The PDK used here is ASAP7 with modified .lib files: the timing, capacitance and power values were changed, while the .lef, .gds and wire RC files are unchanged. All results below are for the modified .lib, and differ from what the original PDK gives.

<file path="src/rtl/bcd_to_bin_entry_if.sv">
// Keypad entry / conversion-result bundle for bcd_to_bin_entry.
// The master drives the keypad strobes, the slave returns the converted limit and status.
interface bcd_to_bin_entry_if;
    logic [3:0] digit_in;
    logic       digit_stb;
    logic       commit;
    logic       clear;
    logic [6:0] max_count;
    logic       max_valid;
    logic       done;
    logic       busy;
    logic       err;
    logic [1:0] digit_cnt;

    modport master (
        output digit_in, digit_stb, commit, clear,
        input  max_count, max_valid, done, busy, err, digit_cnt
    );

    modport slave (
        input  digit_in, digit_stb, commit, clear,
        output max_count, max_valid, done, busy, err, digit_cnt
    );
endinterface

</file>
<file path="src/rtl/bcd_to_bin_entry.sv">
// Two-digit BCD keypad entry with a 7-cycle reverse double-dabble conversion to binary.
// The result is held in max_count and only changes when a conversion completes.
module bcd_to_bin_entry (
    input  logic                    CLK,
    input  logic                    RST,
    bcd_to_bin_entry_if.slave       bus
);

    typedef enum logic [1:0] {
        ST_IDLE = 2'd0,
        ST_ONE  = 2'd1,
        ST_TWO  = 2'd2,
        ST_CONV = 2'd3
    } state_t;

    state_t     r_state;
    state_t     w_state_nxt;

    logic [7:0] r_entry;
    logic [7:0] r_bcd;
    logic [6:0] r_bin;
    logic [2:0] r_iter;
    logic [6:0] r_max_count;
    logic       r_max_valid;
    logic       r_done;
    logic       r_busy;
    logic       r_err;
    logic [1:0] r_digit_cnt;

    logic [7:0]  w_entry_nxt;
    logic        w_err_nxt;
    logic [1:0]  w_digit_cnt_nxt;
    logic        w_start;
    logic        w_finish;
    logic        w_digit_ok;
    logic        w_last_iter;
    logic [14:0] w_shift;
    logic [7:0]  w_bcd_step;
    logic [6:0]  w_bin_step;

    // A BCD nibble that received a high bit from above is worth 8 but should be worth 5.
    function automatic logic [3:0] dd_adjust(input logic [3:0] nib);
        logic [3:0] res;
        if (nib >= 4'd8) begin
            res = nib - 4'd3;
        end else begin
            res = nib;
        end
        return res;
    endfunction

    assign w_digit_ok  = (bus.digit_in <= 4'd9);
    assign w_last_iter = (r_iter == 3'd6);
    assign w_shift     = {r_bcd, r_bin} >> 1;
    assign w_bcd_step  = {dd_adjust(w_shift[14:11]), dd_adjust(w_shift[10:7])};
    assign w_bin_step  = w_shift[6:0];

    // State register.
    always_ff @(posedge CLK) begin
        if (RST) begin
            r_state <= ST_IDLE;
        end else begin
            r_state <= w_state_nxt;
        end
    end

    // Next-state logic; clear outranks commit, which outranks digit_stb.
    always_comb begin
        w_state_nxt = r_state;
        if (bus.clear) begin
            w_state_nxt = ST_IDLE;
        end else begin
            case (r_state)
                ST_IDLE, ST_ONE, ST_TWO: begin
                    if (bus.commit) begin
                        if (r_state != ST_IDLE) begin
                            w_state_nxt = ST_CONV;
                        end else begin
                            w_state_nxt = r_state;
                        end
                    end else if (bus.digit_stb && w_digit_ok) begin
                        if (r_state == ST_IDLE) begin
                            w_state_nxt = ST_ONE;
                        end else begin
                            w_state_nxt = ST_TWO;
                        end
                    end else begin
                        w_state_nxt = r_state;
                    end
                end
                ST_CONV: begin
                    if (w_last_iter) begin
                        w_state_nxt = ST_IDLE;
                    end else begin
                        w_state_nxt = ST_CONV;
                    end
                end
                default: w_state_nxt = ST_IDLE;
            endcase
        end
    end

    // Output / datapath next values derived from the current state and strobes.
    always_comb begin
        w_entry_nxt     = r_entry;
        w_err_nxt       = r_err;
        w_digit_cnt_nxt = r_digit_cnt;
        w_start         = 1'b0;
        w_finish        = 1'b0;
        if (bus.clear) begin
            w_entry_nxt     = 8'd0;
            w_err_nxt       = 1'b0;
            w_digit_cnt_nxt = 2'd0;
        end else begin
            case (r_state)
                ST_IDLE, ST_ONE, ST_TWO: begin
                    if (bus.commit) begin
                        w_start = (r_state != ST_IDLE);
                    end else if (bus.digit_stb) begin
                        if (w_digit_ok) begin
                            w_entry_nxt     = {r_entry[3:0], bus.digit_in};
                            w_digit_cnt_nxt = (r_digit_cnt == 2'd2) ? 2'd2 : (r_digit_cnt + 2'd1);
                        end else begin
                            w_err_nxt = 1'b1;
                        end
                    end else begin
                        w_start = 1'b0;
                    end
                end
                ST_CONV: begin
                    if (w_last_iter) begin
                        w_finish        = 1'b1;
                        w_entry_nxt     = 8'd0;
                        w_digit_cnt_nxt = 2'd0;
                    end else begin
                        w_finish = 1'b0;
                    end
                    if (!bus.commit && bus.digit_stb) begin
                        w_err_nxt = 1'b1;
                    end else begin
                        w_err_nxt = r_err;
                    end
                end
                default: begin
                    w_entry_nxt     = 8'd0;
                    w_digit_cnt_nxt = 2'd0;
                end
            endcase
        end
    end

    // Entry, conversion datapath and registered outputs.
    always_ff @(posedge CLK) begin
        if (RST) begin
            r_entry     <= 8'd0;
            r_bcd       <= 8'd0;
            r_bin       <= 7'd0;
            r_iter      <= 3'd0;
            r_max_count <= 7'd0;
            r_max_valid <= 1'b0;
            r_done      <= 1'b0;
            r_busy      <= 1'b0;
            r_err       <= 1'b0;
            r_digit_cnt <= 2'd0;
        end else begin
            r_entry     <= w_entry_nxt;
            r_err       <= w_err_nxt;
            r_digit_cnt <= w_digit_cnt_nxt;
            r_busy      <= (w_state_nxt == ST_CONV);
            r_done      <= w_finish;
            if (w_start) begin
                r_bcd  <= r_entry;
                r_bin  <= 7'd0;
                r_iter <= 3'd0;
            end else if (r_state == ST_CONV) begin
                r_bcd  <= w_bcd_step;
                r_bin  <= w_bin_step;
                r_iter <= r_iter + 3'd1;
            end else begin
                r_iter <= r_iter;
            end
            if (w_finish) begin
                r_max_count <= w_bin_step;
                r_max_valid <= 1'b1;
            end else begin
                r_max_count <= r_max_count;
            end
        end
    end

    assign bus.max_count = r_max_count;
    assign bus.max_valid = r_max_valid;
    assign bus.done      = r_done;
    assign bus.busy      = r_busy;
    assign bus.err       = r_err;
    assign bus.digit_cnt = r_digit_cnt;

endmodule
</file>
<file path="src/flat_wrapper.sv">
// flat-port wrapper written by rule: the top's interface ports become plain ports
module bcd_to_bin_entry_flat 
  (CLK, RST, bus_digit_in, bus_digit_stb, bus_commit, bus_clear, bus_max_count, bus_max_valid, bus_done, bus_busy, bus_err, bus_digit_cnt);
  bcd_to_bin_entry_if bus_i ();
  input  logic CLK;
  input  logic RST;
  input wire logic [$bits(bus_i.digit_in)-1:0] bus_digit_in;
  input wire logic [$bits(bus_i.digit_stb)-1:0] bus_digit_stb;
  input wire logic [$bits(bus_i.commit)-1:0] bus_commit;
  input wire logic [$bits(bus_i.clear)-1:0] bus_clear;
  output wire logic [$bits(bus_i.max_count)-1:0] bus_max_count;
  output wire logic [$bits(bus_i.max_valid)-1:0] bus_max_valid;
  output wire logic [$bits(bus_i.done)-1:0] bus_done;
  output wire logic [$bits(bus_i.busy)-1:0] bus_busy;
  output wire logic [$bits(bus_i.err)-1:0] bus_err;
  output wire logic [$bits(bus_i.digit_cnt)-1:0] bus_digit_cnt;
  assign bus_i.digit_in = bus_digit_in;
  assign bus_i.digit_stb = bus_digit_stb;
  assign bus_i.commit = bus_commit;
  assign bus_i.clear = bus_clear;
  assign bus_max_count = bus_i.max_count;
  assign bus_max_valid = bus_i.max_valid;
  assign bus_done = bus_i.done;
  assign bus_busy = bus_i.busy;
  assign bus_err = bus_i.err;
  assign bus_digit_cnt = bus_i.digit_cnt;
  bcd_to_bin_entry u_core (.CLK(CLK), .RST(RST), .bus(bus_i));
endmodule
</file>
<file path="config.mk">
export PLATFORM = asap7
export DESIGN_NAME = bcd_to_bin_entry_flat
export DESIGN_NICKNAME = d
export VERILOG_FILES = /design/src/rtl/bcd_to_bin_entry_if.sv /design/src/rtl/bcd_to_bin_entry.sv /design/src/flat_wrapper.sv
export SDC_FILE = /design/constraint.sdc
export NUM_CORES = 1
export LEC_CHECK = 0
export BUFFER_PORTS_ARGS = -buffer_cell BUFx2_ASAP7_75t_R
export CAP_MARGIN = 20
export CORE_MARGIN = 1.2
export CORE_UTILIZATION = 32
export CORNER = TC
export CTS_CLUSTER_SIZE = 12
export DETAILED_ROUTE_END_ITERATION = 12
export MAX_ROUTING_LAYER = M5
export SLEW_MARGIN = 0
export SYNTH_ARGS = -nofsm -noshare
export SYNTH_HDL_FRONTEND = slang
export SYNTH_SLANG_ARGS = --single-unit
export TC_NLDM_LIB_FILES = /design/modified/asap7sc7p5t_AO_RVT_TT_nldm_211120.lib /design/modified/asap7sc7p5t_INVBUF_RVT_TT_nldm_220122.lib /design/modified/asap7sc7p5t_OA_RVT_TT_nldm_211120.lib /design/modified/asap7sc7p5t_SIMPLE_RVT_TT_nldm_211120.lib /design/modified/asap7sc7p5t_SEQ_RVT_TT_nldm_220123.lib
</file>
<file path="constraint.sdc">
# times in ps, capacitances in fF
create_clock -name CLK -period 340 [get_ports CLK]
set_input_delay 0 -clock CLK [delete_from_list [all_inputs] [get_ports CLK]]
set_output_delay 0 -clock CLK [all_outputs]
set_load 3 [all_outputs]
</file>
<file path="asap7_excerpts/config.mk">
# Some lines of asap7/config.mk
# The design's config.mk overrides what is set with ?=.
export DONT_USE_CELLS          = *x1p*_ASAP7* *xp*_ASAP7*
export DONT_USE_CELLS          += SDF* ICG*
export IO_PLACER_H             ?= M4
export IO_PLACER_V             ?= M5
export MIN_ROUTING_LAYER       ?= M2
export MIN_CLK_ROUTING_LAYER   ?= M4
export MAX_ROUTING_LAYER       ?= M7
</file>
<file path="asap7_excerpts/tech.lef">
# Some lines of asap7/lef/asap7_tech_1x_201209.lef
LAYER M2
  TYPE ROUTING ;
  DIRECTION HORIZONTAL ;
  WIDTH 0.018 ;
  PITCH 0.045 0.036 ;
END M2
LAYER M3
  TYPE ROUTING ;
  DIRECTION VERTICAL ;
  PITCH 0.036 ;
  WIDTH 0.018 ;
END M3
LAYER M4
  TYPE ROUTING ;
  DIRECTION HORIZONTAL ;
  PITCH 0.048 ;
  WIDTH 0.024 ;
END M4
LAYER M5
  TYPE ROUTING ;
  DIRECTION VERTICAL ;
  PITCH 0.048 ;
  WIDTH 0.024 ;
END M5
LAYER M6
  TYPE ROUTING ;
  DIRECTION HORIZONTAL ;
  PITCH 0.064 ;
  WIDTH 0.032 ;
END M6
LAYER M7
  TYPE ROUTING ;
  DIRECTION VERTICAL ;
  PITCH 0.064 ;
  WIDTH 0.032 ;
  TYPE ROUTING ;
  DIRECTION VERTICAL ;
END M7
# Some lines of asap7/lef/asap7sc7p5t_28_R_1x_220121a.lef
SITE asap7sc7p5t
  CLASS CORE ;
  SIZE 0.054 BY 0.270 ;
END asap7sc7p5t
</file>
<file path="asap7_excerpts/setRC.tcl">
# Some lines of asap7/setRC.tcl
# Resistance in kohm and capacitance in fF, per um of wire. Final timing uses extracted values instead.
set_layer_rc -layer M2 -resistance 4.62311E-02 -capacitance 1.84542E-01
set_layer_rc -layer M3 -resistance 3.63251E-02 -capacitance 1.53955E-01
set_layer_rc -layer M4 -resistance 2.03083E-02 -capacitance 1.89434E-01
set_layer_rc -layer M5 -resistance 1.93005E-02 -capacitance 1.71593E-01
set_layer_rc -layer M6 -resistance 1.18619E-02 -capacitance 1.76146E-01
set_layer_rc -layer M7 -resistance 1.25311E-02 -capacitance 1.47030E-01
set_wire_rc -signal -resistance 3.23151E-02 -capacitance 1.73323E-01
set_wire_rc -clock -resistance 5.13971E-02 -capacitance 1.44549E-01
</file>
<file path="asap7_excerpts/modified/cells.lib">
/* modified .lib (not the original values) */
/* Excerpt of the modified library that the flow read. Cells: for some kinds of gate, the type with
   the most total area after synthesis (run 1). Some cells of the worst setup path after layout (run
   1) are included. Some of that path's arcs have their delay table, with only the index points near
   the path's slews and loads. Of an arc's conditions, only those that set its delay on the path are
   kept. The other tables are samples, cut to their first index points. Units and nominal
   conditions, the same in each file, are given once. Other cells, attributes and tables are
   omitted. */
/* /design/modified/asap7sc7p5t_AO_RVT_TT_nldm_211120.lib (modified) */
library (asap7sc7p5t_AO_RVT_TT_nldm_211120) {
  delay_model : table_lookup;
  capacitive_load_unit (1,ff);
  leakage_power_unit : "1pW";
  time_unit : "1ps";
  voltage_unit : "1V";
  nom_voltage : 0.7;
  lu_table_template (delay_template_7x7_x1) {
    variable_1 : input_net_transition;
    variable_2 : total_output_net_capacitance;
  }
  cell (AO21x1_ASAP7_75t_R) {
    area : 0.08748;
    leakage_power () {
      value : 283.919;
    }
    pin (Y) {
      direction : output;
      function : "(A1 * A2) + (B)";
      timing () {
        related_pin : "A1";
        timing_sense : positive_unate;
        timing_type : combinational;
        cell_rise (delay_template_7x7_x1) {
          index_1 ("5, 10, 20");
          index_2 ("0.72, 1.44");
          values ( \
            "15.4822, 18.521", \
            "16.511, 19.5483", \
            "18.4006, 21.4412" \
          );
        }
      }
    }
    pin (A1) {
      direction : input;
      capacitance : 0.4337;
      rise_capacitance : 0.4337;
      fall_capacitance : 0.427034;
    }
    pin (A2) {
      direction : input;
      capacitance : 0.444616;
      rise_capacitance : 0.444616;
      fall_capacitance : 0.444296;
    }
    pin (B) {
      direction : input;
      capacitance : 0.445175;
      rise_capacitance : 0.440318;
      fall_capacitance : 0.445175;
    }
  }
}
/* /design/modified/asap7sc7p5t_INVBUF_RVT_TT_nldm_220122.lib (modified) */
library (asap7sc7p5t_INVBUF_RVT_TT_nldm_211120) {
  lu_table_template (delay_template_7x7_x1) {
    variable_1 : input_net_transition;
    variable_2 : total_output_net_capacitance;
  }
  cell (BUFx2_ASAP7_75t_R) {
    area : 0.0729;
    leakage_power () {
      value : 255.117;
    }
    pin (Y) {
      direction : output;
      function : "A";
      timing () {
        related_pin : "A";
        timing_sense : positive_unate;
        timing_type : combinational;
        cell_rise (delay_template_7x7_x1) {
          index_1 ("5, 10");
          index_2 ("1.44, 2.88");
          values ( \
            "12.8543, 15.371", \
            "14.2036, 16.6675" \
          );
        }
      }
    }
    pin (A) {
      direction : input;
      capacitance : 0.406052;
      rise_capacitance : 0.406052;
      fall_capacitance : 0.406015;
    }
  }
  cell (INVx1_ASAP7_75t_R) {
    area : 0.04374;
    leakage_power () {
      value : 132.501;
    }
    pin (Y) {
      direction : output;
      function : "!A";
      timing () {
        related_pin : "A";
        timing_sense : negative_unate;
        timing_type : combinational;
        cell_rise (delay_template_7x7_x1) {
          index_1 ("5, 10");
          index_2 ("0.72, 1.44");
          values ( \
            "5.73293, 8.16824", \
            "7.22047, 9.6412" \
          );
        }
      }
    }
    pin (A) {
      direction : input;
      capacitance : 0.700519;
      rise_capacitance : 0.700519;
      fall_capacitance : 0.700201;
    }
  }
}
/* /design/modified/asap7sc7p5t_OA_RVT_TT_nldm_211120.lib (modified) */
library (asap7sc7p5t_OA_RVT_TT_nldm_211120) {
  lu_table_template (delay_template_7x7_x1) {
    variable_1 : input_net_transition;
    variable_2 : total_output_net_capacitance;
  }
  power_lut_template (power_template_7x7_x1) {
    variable_1 : input_transition_time;
    variable_2 : total_output_net_capacitance;
  }
  cell (OA211x2_ASAP7_75t_R) {
    area : 0.11664;
    leakage_power () {
      value : 364.426;
    }
    pin (Y) {
      direction : output;
      function : "(A1 * B * C) + (A2 * B * C)";
      internal_power () {
        related_pin : "C";
        when : "(!A1 * A2 * B)";
        rise_power (power_template_7x7_x1) {
          index_1 ("5, 10, 20");
          index_2 ("1.44, 2.88");
          values ( \
            "0.133189, 0.137564", \
            "0.131794, 0.136268", \
            "0.130801, 0.134931" \
          );
        }
      }
    }
    pin (A1) {
      direction : input;
      capacitance : 0.502735;
      rise_capacitance : 0.497617;
      fall_capacitance : 0.502735;
    }
    pin (A2) {
      direction : input;
      capacitance : 0.532415;
      rise_capacitance : 0.532151;
      fall_capacitance : 0.532415;
    }
    pin (B) {
      direction : input;
      capacitance : 0.405626;
      rise_capacitance : 0.405626;
      fall_capacitance : 0.399175;
    }
    pin (C) {
      direction : input;
      capacitance : 0.416588;
      rise_capacitance : 0.416588;
      fall_capacitance : 0.407732;
    }
  }
  cell (OAI21x1_ASAP7_75t_R) {
    area : 0.11664;
    pin (Y) {
      direction : output;
      function : "(!A1 * !A2) + (!B)";
      timing () {
        related_pin : "B";
        timing_sense : negative_unate;
        timing_type : combinational;
        when : "(!A1 * A2)";
        cell_rise (delay_template_7x7_x1) {
          index_1 ("20, 40");
          index_2 ("0.72, 1.44");
          values ( \
            "9.05436, 11.0488", \
            "12.0444, 14.8859" \
          );
        }
      }
    }
    pin (A1) {
      direction : input;
      capacitance : 1.14577;
      rise_capacitance : 1.14577;
      fall_capacitance : 1.12996;
    }
    pin (A2) {
      direction : input;
      capacitance : 0.981072;
      rise_capacitance : 0.981072;
      fall_capacitance : 0.980995;
    }
    pin (B) {
      direction : input;
      capacitance : 1.28821;
      rise_capacitance : 1.28601;
      fall_capacitance : 1.28821;
    }
  }
}
/* /design/modified/asap7sc7p5t_SIMPLE_RVT_TT_nldm_211120.lib (modified) */
library (asap7sc7p5t_SIMPLE_RVT_TT_nldm_211120) {
  lu_table_template (delay_template_7x7_x1) {
    variable_1 : input_net_transition;
    variable_2 : total_output_net_capacitance;
  }
  power_lut_template (power_template_7x7_x1) {
    variable_1 : input_transition_time;
    variable_2 : total_output_net_capacitance;
  }
  cell (AND4x1_ASAP7_75t_R) {
    area : 0.10206;
    leakage_power () {
      value : 215.579;
    }
    pin (Y) {
      direction : output;
      function : "(A * B * C * D)";
      timing () {
        related_pin : "A";
        timing_sense : positive_unate;
        timing_type : combinational;
        cell_rise (delay_template_7x7_x1) {
          index_1 ("5, 10");
          index_2 ("0.72, 1.44");
          values ( \
            "20.0763, 23.2209", \
            "20.9368, 24.1083" \
          );
        }
      }
      internal_power () {
        related_pin : "D";
        rise_power (power_template_7x7_x1) {
          index_1 ("5, 10, 20");
          index_2 ("0.72, 1.44, 2.88");
          values ( \
            "0.0736394, 0.0762467, 0.0796534", \
            "0.0713129, 0.0738474, 0.0771971", \
            "0.0682048, 0.070626, 0.073872" \
          );
        }
      }
    }
    pin (A) {
      direction : input;
      capacitance : 0.564889;
      rise_capacitance : 0.56379;
      fall_capacitance : 0.564889;
    }
    pin (B) {
      direction : input;
      capacitance : 0.524895;
      rise_capacitance : 0.524895;
      fall_capacitance : 0.514111;
    }
    pin (C) {
      direction : input;
      capacitance : 0.521839;
      rise_capacitance : 0.521839;
      fall_capacitance : 0.509285;
    }
    pin (D) {
      direction : input;
      capacitance : 0.53939;
      rise_capacitance : 0.53939;
      fall_capacitance : 0.527062;
    }
  }
  cell (NAND2x1_ASAP7_75t_R) {
    area : 0.08748;
    leakage_power () {
      value : 227.176;
    }
    pin (Y) {
      direction : output;
      function : "(!A) + (!B)";
      timing () {
        related_pin : "A";
        timing_sense : negative_unate;
        timing_type : combinational;
        cell_rise (delay_template_7x7_x1) {
          index_1 ("5, 10, 20");
          index_2 ("0.72, 1.44");
          values ( \
            "10.4809, 13.4747", \
            "12.2134, 15.3055", \
            "15.9082, 18.942" \
          );
        }
      }
    }
    pin (A) {
      direction : input;
      capacitance : 0.762441;
      rise_capacitance : 0.762441;
      fall_capacitance : 0.734558;
    }
    pin (B) {
      direction : input;
      capacitance : 0.762555;
      rise_capacitance : 0.761409;
      fall_capacitance : 0.762555;
    }
  }
  cell (NOR2x1_ASAP7_75t_R) {
    area : 0.08748;
    leakage_power () {
      value : 140.327;
    }
    pin (Y) {
      direction : output;
      function : "(!A * !B)";
    }
    pin (A) {
      direction : input;
      capacitance : 0.901224;
      rise_capacitance : 0.867369;
      fall_capacitance : 0.901224;
    }
    pin (B) {
      direction : input;
      capacitance : 0.915462;
      rise_capacitance : 0.915462;
      fall_capacitance : 0.913239;
    }
  }
  cell (NOR2x2_ASAP7_75t_R) {
    area : 0.1458;
    pin (Y) {
      direction : output;
      function : "(!A * !B)";
      timing () {
        related_pin : "B";
        timing_sense : negative_unate;
        timing_type : combinational;
        cell_fall (delay_template_7x7_x1) {
          index_1 ("40, 80");
          index_2 ("2.88, 5.76, 11.52");
          values ( \
            "27.0459, 36.0896, 50.1523", \
            "35.8177, 48.3388, 66.9756" \
          );
        }
      }
    }
    pin (A) {
      direction : input;
      capacitance : 1.73771;
      rise_capacitance : 1.67638;
      fall_capacitance : 1.73771;
    }
    pin (B) {
      direction : input;
      capacitance : 1.84575;
      rise_capacitance : 1.84575;
      fall_capacitance : 1.83917;
    }
  }
  cell (OR3x1_ASAP7_75t_R) {
    area : 0.08748;
    leakage_power () {
      value : 172.876;
    }
    pin (Y) {
      direction : output;
      function : "(A) + (B) + (C)";
    }
    pin (A) {
      direction : input;
      capacitance : 0.668405;
      rise_capacitance : 0.668405;
      fall_capacitance : 0.666036;
    }
    pin (B) {
      direction : input;
      capacitance : 0.62496;
      rise_capacitance : 0.61217;
      fall_capacitance : 0.62496;
    }
    pin (C) {
      direction : input;
      capacitance : 0.625283;
      rise_capacitance : 0.611299;
      fall_capacitance : 0.625283;
    }
  }
  cell (OR4x1_ASAP7_75t_R) {
    area : 0.10206;
    pin (Y) {
      direction : output;
      function : "(A) + (B) + (C) + (D)";
      timing () {
        related_pin : "C";
        timing_sense : positive_unate;
        timing_type : combinational;
        cell_fall (delay_template_7x7_x1) {
          index_1 ("40, 80, 160");
          index_2 ("5.76, 11.52");
          values ( \
            "74.2625, 96.9624", \
            "81.9703, 104.786", \
            "93.1114, 116.28" \
          );
        }
      }
      timing () {
        related_pin : "D";
        timing_sense : positive_unate;
        timing_type : combinational;
        cell_fall (delay_template_7x7_x1) {
          index_1 ("20, 40, 80");
          index_2 ("1.44, 2.88");
          values ( \
            "50.1723, 57.7591", \
            "54.0827, 61.631", \
            "59.8604, 67.7081" \
          );
        }
      }
    }
    pin (A) {
      direction : input;
      capacitance : 0.673678;
      rise_capacitance : 0.673678;
      fall_capacitance : 0.669523;
    }
    pin (B) {
      direction : input;
      capacitance : 0.623596;
      rise_capacitance : 0.611414;
      fall_capacitance : 0.623596;
    }
    pin (C) {
      direction : input;
      capacitance : 0.618988;
      rise_capacitance : 0.606843;
      fall_capacitance : 0.618988;
    }
    pin (D) {
      direction : input;
      capacitance : 0.640972;
      rise_capacitance : 0.626915;
      fall_capacitance : 0.640972;
    }
  }
  cell (XNOR2x2_ASAP7_75t_R) {
    area : 0.16038;
    leakage_power () {
      value : 298.037;
    }
    pin (Y) {
      direction : output;
      function : "(A * B) + (!A * !B)";
      timing () {
        related_pin : "A";
        timing_sense : positive_unate;
        timing_type : combinational;
        when : "B";
        cell_rise (delay_template_7x7_x1) {
          index_1 ("5, 10, 20");
          index_2 ("1.44, 2.88, 5.76");
          values ( \
            "17.205, 20.1086, 25.0949", \
            "18.1121, 21.0153, 26.0027", \
            "19.8784, 22.772, 27.7408" \
          );
        }
      }
    }
    pin (A) {
      direction : input;
      capacitance : 0.885116;
      rise_capacitance : 0.881238;
      fall_capacitance : 0.885116;
    }
    pin (B) {
      direction : input;
      capacitance : 0.855717;
      rise_capacitance : 0.855717;
      fall_capacitance : 0.760551;
    }
  }
}
/* /design/modified/asap7sc7p5t_SEQ_RVT_TT_nldm_220123.lib (modified) */
library (asap7sc7p5t_SEQ_RVT_TT_nldm_220123) {
  lu_table_template (delay_template_7x7) {
    variable_1 : input_net_transition;
    variable_2 : total_output_net_capacitance;
  }
  power_lut_template (passive_power_template_7x1) {
    variable_1 : input_transition_time;
  }
  cell (DFFHQNx1_ASAP7_75t_R) {
    area : 0.2916;
    leakage_power () {
      value : 558.261;
    }
    pin (QN) {
      direction : output;
      function : "IQN";
      timing () {
        related_pin : "CLK";
        timing_sense : non_unate;
        timing_type : rising_edge;
        cell_rise (delay_template_7x7) {
          index_1 ("20, 40, 80");
          index_2 ("2.88, 5.76, 11.52");
          values ( \
            "51.1024, 61.6149, 80.2861", \
            "55.3753, 65.8843, 84.5663", \
            "61.2473, 71.7598, 90.4376" \
          );
        }
      }
    }
    pin (CLK) {
      direction : input;
      capacitance : 0.379789;
      rise_capacitance : 0.379574;
      fall_capacitance : 0.379789;
      internal_power () {
        when : "(!D * !QN)";
        fall_power (passive_power_template_7x1) {
          index_1 ("5, 10, 20");
          values ( \
            "0.476285, 0.473436, 0.46854" \
          );
        }
      }
    }
    pin (D) {
      direction : input;
      capacitance : 0.447058;
      rise_capacitance : 0.447058;
      fall_capacitance : 0.444565;
    }
    ff (IQN,IQNN) {
      clocked_on : "CLK";
      next_state : "!D";
    }
  }
}
</file>
(results with the modified .lib)
# Word-level counts from Yosys, hierarchy flattened
# Index checks and enable logic that the tools add are counted.
# op_classes
n_reduce_logical	11
shifts	0
bitwise_logic	0
n_lt_le_gt_ge	3
muxes	33
mul	0
div	0
eq_ne	12
add_sub_neg	4
# ops
operator	count
$mux 8	6
$mux 2	11
$pmux 8 s2	1
$mux 1	10
$eq 2x2->1 const B	4
$mux 4	2
$pmux 2 s2	2
$reduce_and 4->1	2
$ne 2x1->1 const B	3
$ne 2x2->1 const B	3
$ge 3x4->1 const B	1
$ge 4x4->1 const B	1
$le 4x4->1 const B	1
$reduce_bool 2->1	2
$reduce_or 2->1	2
$sub 3x2->4 const B	1
$sub 4x2->4 const B	1
$add 3x1->3 const B	1
$eq 3x3->1 const B	1
$reduce_or 3->1	1
$add 2x1->2 const B	1
$eq 2x1->1 const B	1
$logic_and 1x1->1	2
$logic_not 2->1	1
2 further kinds	2
# word_totals
register_bits	41
n_memories	0
mem_bits_ro	0
latch_bits	0
output_inout_bits	13
mem_bits_rw	0
input_bits	9
wordCells	74

# Logic depth before layout (Yosys ltp)
# Gate-level depths: netlist (run 1).
# logic_depth
depth_word	7
ltp_mapped	7
mapped_depth_nobuf	4

# Least setup slack after synthesis (run 1)
# No wires, ideal clock.
# synth_timing
path_kind	register -> register
start	register u_core.r_state[1]
end	register u_core.r_max_count[5], in the netlist u_core.bus.max_count[5]
setup_ps	14.6
synth_period_minus_slack_ps	234.8
path_stages_with_launch	8
path_slack_ps	105.2
n_path_buf	3
required_ps	325.4
arrival_time_ps	220.2
cell_sequence	DFFHQNx1 > BUFx6f > OR2x2 > BUFx6f > OR5x1 > BUFx6f > NAND2x1 > OA211x2
# synth_via
elab_chain_cells	3
# synth_lines
item	line	rtl
start: declaration	bcd_to_bin_entry.sv:16	state_t r_state;
start signal: assignment	bcd_to_bin_entry.sv:63	r_state <= w_state_nxt;
$eq 2x2->1	bcd_to_bin_entry.sv:115	case (r_state)
$mux 1	bcd_to_bin_entry.sv:115	
$mux 1	bcd_to_bin_entry.sv:110	if (bus.clear) begin
end signal: assignment	bcd_to_bin_entry.sv:183	r_max_count <= w_bin_step;
end signal: assignment	bcd_to_bin_entry.sv:186	r_max_count <= r_max_count;
end: declaration	bcd_to_bin_entry.sv:23	logic [6:0] r_max_count;
# Every way passes these cells.
# A chain may end at the register's enable or synchronous reset.

# Final worst setup path (run 1)
# layout_timing
start	register u_core.r_state[1]
end	register u_core.r_entry[5]
# layout_via
elab_chain_cells	4
word_cells_on_any_way	11
classes_between	eq/ne (7); mux (1); reduce/logical (3)
# layout_lines
item	line	rtl
$eq 2x1->1 (tied with other cells)	bcd_to_bin_entry.sv:115	
$reduce_or 3->1	bcd_to_bin_entry.sv:115	
$ne 2x1->1 (no line) / $ne 2x2->1 (equally long branches)	--	
$reduce_and 4->1 (no line)	--	
end signal: assignment	bcd_to_bin_entry.sv:166	r_entry <= w_entry_nxt;
end: declaration	bcd_to_bin_entry.sv:19	logic [7:0] r_entry;
# Parallel ways exist; a longest one is shown, timed or not.

# Cells and area after synthesis (run 1), for the excerpt's cell types
# synth_cells_by_type
lib_cell	count	area_um2
DFFHQNx1	40	11.664
OA211x2	17	1.983
AND4x1	14	1.429
INVx1	31	1.356
NAND2x1	14	1.225
NOR2x1	12	1.050
OAI21x1	9	1.050
AO21x1	11	0.962
BUFx2	12	0.875
OR3x1	10	0.875
OR4x1	7	0.714
NOR2x2	2	0.292
XNOR2x2	1	0.160
types not in the excerpt (14)	43	5.016
total	223	28.650

# Slew, load and delay along the final worst setup path (run 1)
# Extracted parasitics: loads include the wires, and delays are computed at the effective capacitance, not at the whole load.
# layout_launch
path_kind	register -> register
launch_clock_arrival_ps	37.2
# layout_path_arcs
lib_cell	arc	edges	wire_delay_in_ps	input_transition_ps	fanout	output_load_fF	arc_delay_ps
DFFHQNx1	CLK->QN	rise->rise	0.0	25.2	8	6.68	65.4
NOR2x2	B->Y	rise->fall	0.8	55.9	8	5.75	40.6
OR4x1	C->Y	fall->fall	0.1	45.8	8	6.99	79.9
OR4x1	D->Y	fall->fall	0.8	67.0	1	1.53	58.4
OAI21x1	B->Y	fall->rise	0.2	23.7	1	0.55	9.1
# layout_capture
arrival_time_ps	292.5
required_ps	365.5
path_slack_ps	73.0

(results with the modified .lib)
==> metrics.md, run 1 <==
| Metric | Value |
|---|---|
| Run status | finished clean |
| Share of post-route cells with drive strength above 1 | 0.337 |
| Via count of the first global-routing pass | 1837 |
| Largest area contributor in the synthesized netlist | DFFHQNx1 |
| Design Power | roughly 0.19 mW |
| Placement Setup Slack | 76.4 ps |
| CTS clock-pin slew for the worst setup and hold paths | 25 ps |
| Largest family of logic cells by synthesized area | simple AND/OR/NAND/NOR gates |
| Most used DFF post-synth | DFFHQNx1 |
| Post-synthesis instance total | about 220 |
| Maximum vdd drop | 1.15 mV |
| Clock tree skew after final layout | 4.02 ps |
| Number of port buffers | 21 |
| Number of pins with negative max-slew slack in the final report | 0 |
| Post-route M2 wirelength | 226 um |
| Number of ports placed on the die boundary | 22 |
| Relative max-transition margin | 0.658 |
| Total DRC errors in the routed layout | 0 |
| Total congestion overflow | 0 |
| Drt total wl | 483 um |
| Detail-routed net length per standard cell | 1.54 um |
| Top fanout value on the critical path | 8 |
| Xor/xnor share of the synthesized area | 0.0112 |
| Fmax | 3.74 GHz |
| Post-synthesis sequential element count | 40 |
| Category of the worst setup path launch point | flop |
| Syn Nets | 232 |
| Mean post-synth cell area | 0.128 sq um |
| Hold Path Class | in -> reg |
| Post-route antenna net violation count | 0 |
| DR top layer | M5 |
| Slew at the pin with the worst max-slew slack | 109 ps |
| Crit path cell chain | NOR2x2, OR4x1, OR4x1, OAI21x1 |
| Starting utilization of the core area | 0.332 |
| Finished layout cell area | 32.0 sq um |
| Netlist area before placement | 28.7 sq um |
| Number of warning messages in the yosys log | 1 |
| Post-CTS Setup Bufs | 0 |
| Register Area | between 10 and 15 sq um |
| Number of vias after detailed routing | 1924 |
| Final #Nets | between 200 and 300 |
| Data required time of the critical path | 365 ps |
| Layout area overhead | 11.6% |
| Clock root buffer | BUFx2 |
| Number of H-tree levels | 2 |
| Die Y | 11.9 um |
| Placed instance area | 30.8 sq um |
| Number of clock sinks seen by CTS | 40 |
| Synth top area share | 0.407 |
| Floorplan core area | 86.3 sq um |
| Gate family responsible for the most delay along the worst path | simple AND/OR/NAND/NOR gates |
| Unrepaired setup endpoints after global routing | false |
| Clock latency on the worst-skew pair | 37 ps |
| Global-route usage over all layers | 0.0570 |
| Number of iterations in the first detailed-routing pass | 3 |
| Type of element capturing the critical path | flop |
| Dominant cell type by count on the critical path | OR4x1 |
| Wire length of the first global-routing pass | 815 um |
| MaxCap Viol Count | 0 |
| Horizontal extent of the die | 11.9 um |
| Total length of routed M3 wires | roughly 230 um |
| Fill cell instance count of the final layout | 450 |
| RD Place Congestion | 0.553 |
| Half-perimeter wire length after detailed placement | between 300 and 400 um |
| Min Hold Slack | about 0.5 ps |
| Cell at the slowest stage of the critical path | OR4x1 |
| Pin count of the biggest net entering global routing | 18 |
| Top library cells by usage in the layout, fill and taps aside | DFFHQNx1, BUFx2, INVx1, OA211x2 |
| Total area of multi-input combinational cells | 14.0 sq um |
| Minimum clock period after layout | 267 ps |
| Adder-cell area share of the yosys netlist | 0 |
| Clock tree from TritonCTS | done |
| M4 routed wirelength | between 20 and 25 um |
| Number of hold violations in the final report | 0 |
| Accumulated negative setup slack | 0 ps |
| Startpoint-to-endpoint class of the critical path | reg -> reg |
| Floorplan die area | ~140 sq um |
| Share of the cycle needed by the critical path after routing | 0.785 |
| Number of standard-cell rows in the floorplan | 34 |
| Fraction of the yosys area taken by sequential cells | 0.407 |
| Commonest non-fill, non-tap cell in the layout | DFFHQNx1 |
| Maximum clock insertion buffer count | 2 |
| Largest stage delay, worst path | between 70 and 80 ps |
| Inserted Clock Buffers | 5 |
| Data arrival time of the critical path | 293 ps |
| Simple-gate share of the synthesized area | 0.270 |
| Netlist cell types | 27 |
| Final setup margin | approximately 73 ps |
| Pwr dens | 5820 nW/um^2 |
| Final setup viols | 0 |
| Antenna cell count | 0 |
| Compound-Gate Fraction of Synth Area | 0.208 |
| Static Leak | around 67 nW |
| Cells taking the most area after synthesis | DFFHQNx1, OA211x2, AND4x1 |
| Buffering stage count on the worst path with inverters included | 0 |
| Ratio of routed vias to standard cells | 6.13 |
| Detailed router's first-iteration violation count | 17 |
| FFs w/ async S/R, synth | 0 |
-- worst paths after layout --
path | cells past startpoint | start | slack [ps] | to
setup reg to reg | 4 | u_core.r_state[1] | 73 | u_core.r_entry[5]
setup / recovery | 4 | u_core.r_state[1] | 73 | u_core.r_entry[5]
hold reg to reg | 2 | u_core.bus.max_valid | 53 | u_core.bus.max_valid
hold / removal | 4 | bus_digit_in[3] | 0.5 | u_core.r_entry[3]
-- registers in the layout (all words and copies together) (netlist names) --
name,cells
u_core.bus.busy,1
u_core.bus.digit_cnt,2
u_core.bus.done,1
u_core.bus.err,1
u_core.bus.max_count,7
u_core.bus.max_valid,1
u_core.r_bcd,8
u_core.r_bin,6
u_core.r_entry,8
u_core.r_iter,3
u_core.r_state,2
-- final cells by class --
type                            instances  share of cell area
Clock buffer                            6              0.0137
Sequential cell                        40               0.365
Tap cell                               68              0.0620
Inverter                               31              0.0424
Clock inverter                          2             0.00365
Multi-Input combinational cell        135               0.439
Timing Repair Buffer                   32              0.0744
-- synthesized netlist by cell type, types with 2 or more instances --
master / n
NOR2x2: 2
OA21x2: 9
OR2x2: 2
BUFx6f: 5
AND3x1: 7
OAI21x1: 9
NAND2x1: 14
OR4x1: 7
AO21x1: 11
BUFx2: 12
OA211x2: 17
AND2x2: 7
DFFHQNx1: 40
OR3x1: 10
INVx1: 31
AOI211x1: 4
NOR2x1: 12
OR5x1: 2
AND4x1: 14
-- routing by layer --
metal	GRT usage	vias to the layer above
M7	-	-
M6	-	0
M4	0.0156	12
M3	0.0847	47
M2	0.104	1056
M1	-	809
M5	0.00867	0
-- what timing repair did --
action / in CTS / in global routing
resized for setup: 0 / 0
hold endpoints to repair: 5 / 1
hold buffers: 7 / 1
setup endpoints to repair: 0 / 0
-- power by group --
| group | switching (mW) | leakage [nW] | total [mW] | internal, mW |
|---|---|---|---|---|
| clock network | 0.0387 | 1.03 | 0.0539 | 0.0152 |
| registers | 0.00114 | 21.3 | 0.117 | 0.116 |
| logic | 0.00955 | 44.2 | 0.0148 | 0.00524 |
| total | 0.0494 | 66.6 | 0.186 | 0.136 |
-- cells by family after synthesis --
group,Yosys count
AOI/OAI and AO/OA,52
xor gates and xnor gates,2
buffers and inverters,48
DFF,40
and+or+nand+nor,81
-- worst reg2reg max path: cells and delay by family, from the launching register on --
kind	cells	stage delay, ps
simple gates	3	181
compound gates	1	9
flops	1	65
-- metrics by stage --
step,util,instances
6_report,0.371,314
4_1_cts,0.370,313
3_5_place_dp,0.357,298
2_1_floorplan,-,223
5_1_grt,0.371,314
3_3_place_gp,0.357,298
(Power assumes the default switching activity.)
==> inputs of run 2 (changes only) <==
- clock period: 340 -> 220 ps (I/O delays scaled with it)
(results with the modified .lib)
==> run 2 against run 1 <==
  * Die area is the same
  * Combinational power increased by 74%
  * Clock skew rose by 0.075 ps
  * Sequential share of layout area down 1.4 points
  * Non-clock buffer count grew 13
  * Wire length down 1.7%
  * Design area up 4.1%
  * Worst hold slack worse by 0.13 ps
  * Clock-buffer cell count stayed put
==> metrics.md, run 2 (synthesis gave the netlist of run 1 again) <==
| Metric | Value |
|---|---|
| Detailed router's first-iteration violation count | 62 |
| Crit path cell chain | BUFx3, NOR2x2, OR4x2, OR4x1, OAI21x1 |
| Minimum clock period after layout | 215 ps |
| Placement Setup Slack | 4.27 ps |
| Drt total wl | about 480 um |
| Top library cells by usage in the layout, fill and taps aside | DFFHQNx1, BUFx2, INVx1, OA211x2 |
| Starting utilization of the core area | 0.332 |
| Number of iterations in the first detailed-routing pass | 3 |
| Type of element capturing the critical path | flop |
| Number of standard-cell rows in the floorplan | 34 |
| Half-perimeter wire length after detailed placement | 353 um |
| Accumulated negative setup slack | 0 ps |
| Pwr dens | 8920 nW/um^2 |
| Antenna cell count | 0 |
| MaxCap Viol Count | 0 |
| Pin count of the biggest net entering global routing | 19 |
| Number of port buffers | 21 |
| Final setup margin | 5.49 ps |
| Total congestion overflow | 0 |
| Number of vias after detailed routing | 1959 |
| Run status | finished clean |
| Horizontal extent of the die | 11.9 um |
| Wire length of the first global-routing pass | 811 um |
| Floorplan core area | 86.3 sq um |
| Largest stage delay, worst path | 63 ps |
| Number of hold violations in the final report | 0 |
| Ratio of routed vias to standard cells | 5.99 |
| Number of H-tree levels | 2 |
| Fmax | 4.66 GHz |
| Die Y | 11.9 um |
| Hold Path Class | in -> reg |
| Total DRC errors in the routed layout | 0 |
| Global-route usage over all layers | 0.0578 |
| Top fanout value on the critical path | 5 |
| Startpoint-to-endpoint class of the critical path | reg -> reg |
| Clock tree skew after final layout | 4.09 ps |
| Clock root buffer | BUFx2 |
| Util after Layout | 0.386 |
| Share of post-route cells with drive strength above 1 | 0.375 |
| Via count of the first global-routing pass | 1855 |
| Share of the cycle needed by the critical path after routing | 0.975 |
| Finished layout cell area | 33.3 sq um |
| Static Leak | between 70 and 80 nW |
| Cells resized by post-CTS repair | 0 |
| Final setup viols | 0 |
| Data required time of the critical path | 247 ps |
| Min Hold Slack | 0.388 ps |
| Placed instance area | 32.0 sq um |
| Cell at the slowest stage of the critical path | OR4x2 |
| Slew at the pin with the worst max-slew slack | between 70 and 80 ps |
| Post-route antenna net violation count | 0 |
| Category of the worst setup path launch point | flop |
| Number of ports placed on the die boundary | 22 |
| Detail-routed net length per standard cell | 1.45 um |
| Inserted Clock Buffers | 5 |
| Commonest non-fill, non-tap cell in the layout | DFFHQNx1 |
| CTS clock-pin slew for the worst setup and hold paths | 24 ps |
| Layout area overhead | 16.1% |
| Maximum vdd drop | 2.19 mV |
| Clock latency on the worst-skew pair | 38 ps |
| Floorplan die area | 141 sq um |
| Final #Nets | 267 |
| Number of standard cells in the layout, taps in and fillers out | 327 |
| Relative max-transition margin | 0.768 |
| Number of pins with negative max-slew slack in the final report | 0 |
| Number of placed instances, taps included | 310 |
| Data arrival time of the critical path | 242 ps |
| Number of clock sinks seen by CTS | 40 |
| RD Place Congestion | 0.570 |
| Design Power | 0.297 mW |
| Unrepaired setup endpoints after global routing | false |
| Maximum clock insertion buffer count | 2 |
| Clock tree from TritonCTS | done |
run 2: power breakdown:
group | switching (mW) | total [mW] | leakage [nW] | internal (mW)
clock network | 0.0634 | 0.0906 | 1.22 | 0.0271
logic | 0.0156 | 0.0258 | 49.2 | 0.0101
registers | 0.00115 | 0.180 | 21.3 | 0.179
run 2: what timing repair did:
item / 4_1_cts / 5_1_grt
hold endpoints to repair: 7 / 1
hold buffers: 8 / 1
setup endpoints to repair: 0 / 1
setup buffers: 0 / 0
run 2: final timing paths:
check                            start              endpoint  slack (ps)  depth (start not counted)
hold / removal         bus_digit_in[2]     u_core.r_entry[2]         0.4                          4
setup reg to reg     u_core.r_state[0]     u_core.r_entry[4]           5                          5
hold reg to reg   u_core.bus.max_valid  u_core.bus.max_valid          52                          2
setup / recovery     u_core.r_state[0]     u_core.r_entry[4]           5                          5
run 2: layout make-up:
type	instances	area (sq um)
clock buffers	6	0.481
flip-flops and latches	40	11.7
repair buffers	45	3.62
inverters	31	1.36
clock inverters	2	0.131
fillers	417	53.0
well taps	68	1.98
multi-input cells	135	14.0
run 2: worst max-delay path: cells and delay by family (launching register included):
kind / cells / cell delay [ps]
flops: 1 / 47
compound gates: 1 / 9
buf+inv: 1 / 18
simple gates: 3 / 129
run 2: routing by layer:
| metal | global-route usage | wire length [um] |
|---|---|---|
| M3 | 0.0838 | 217 |
| M7 | - | 0 |
| M5 | 0.0108 | 9 |
| M2 | 0.105 | 208 |
| M4 | 0.0168 | 39 |
| M6 | - | 0 |
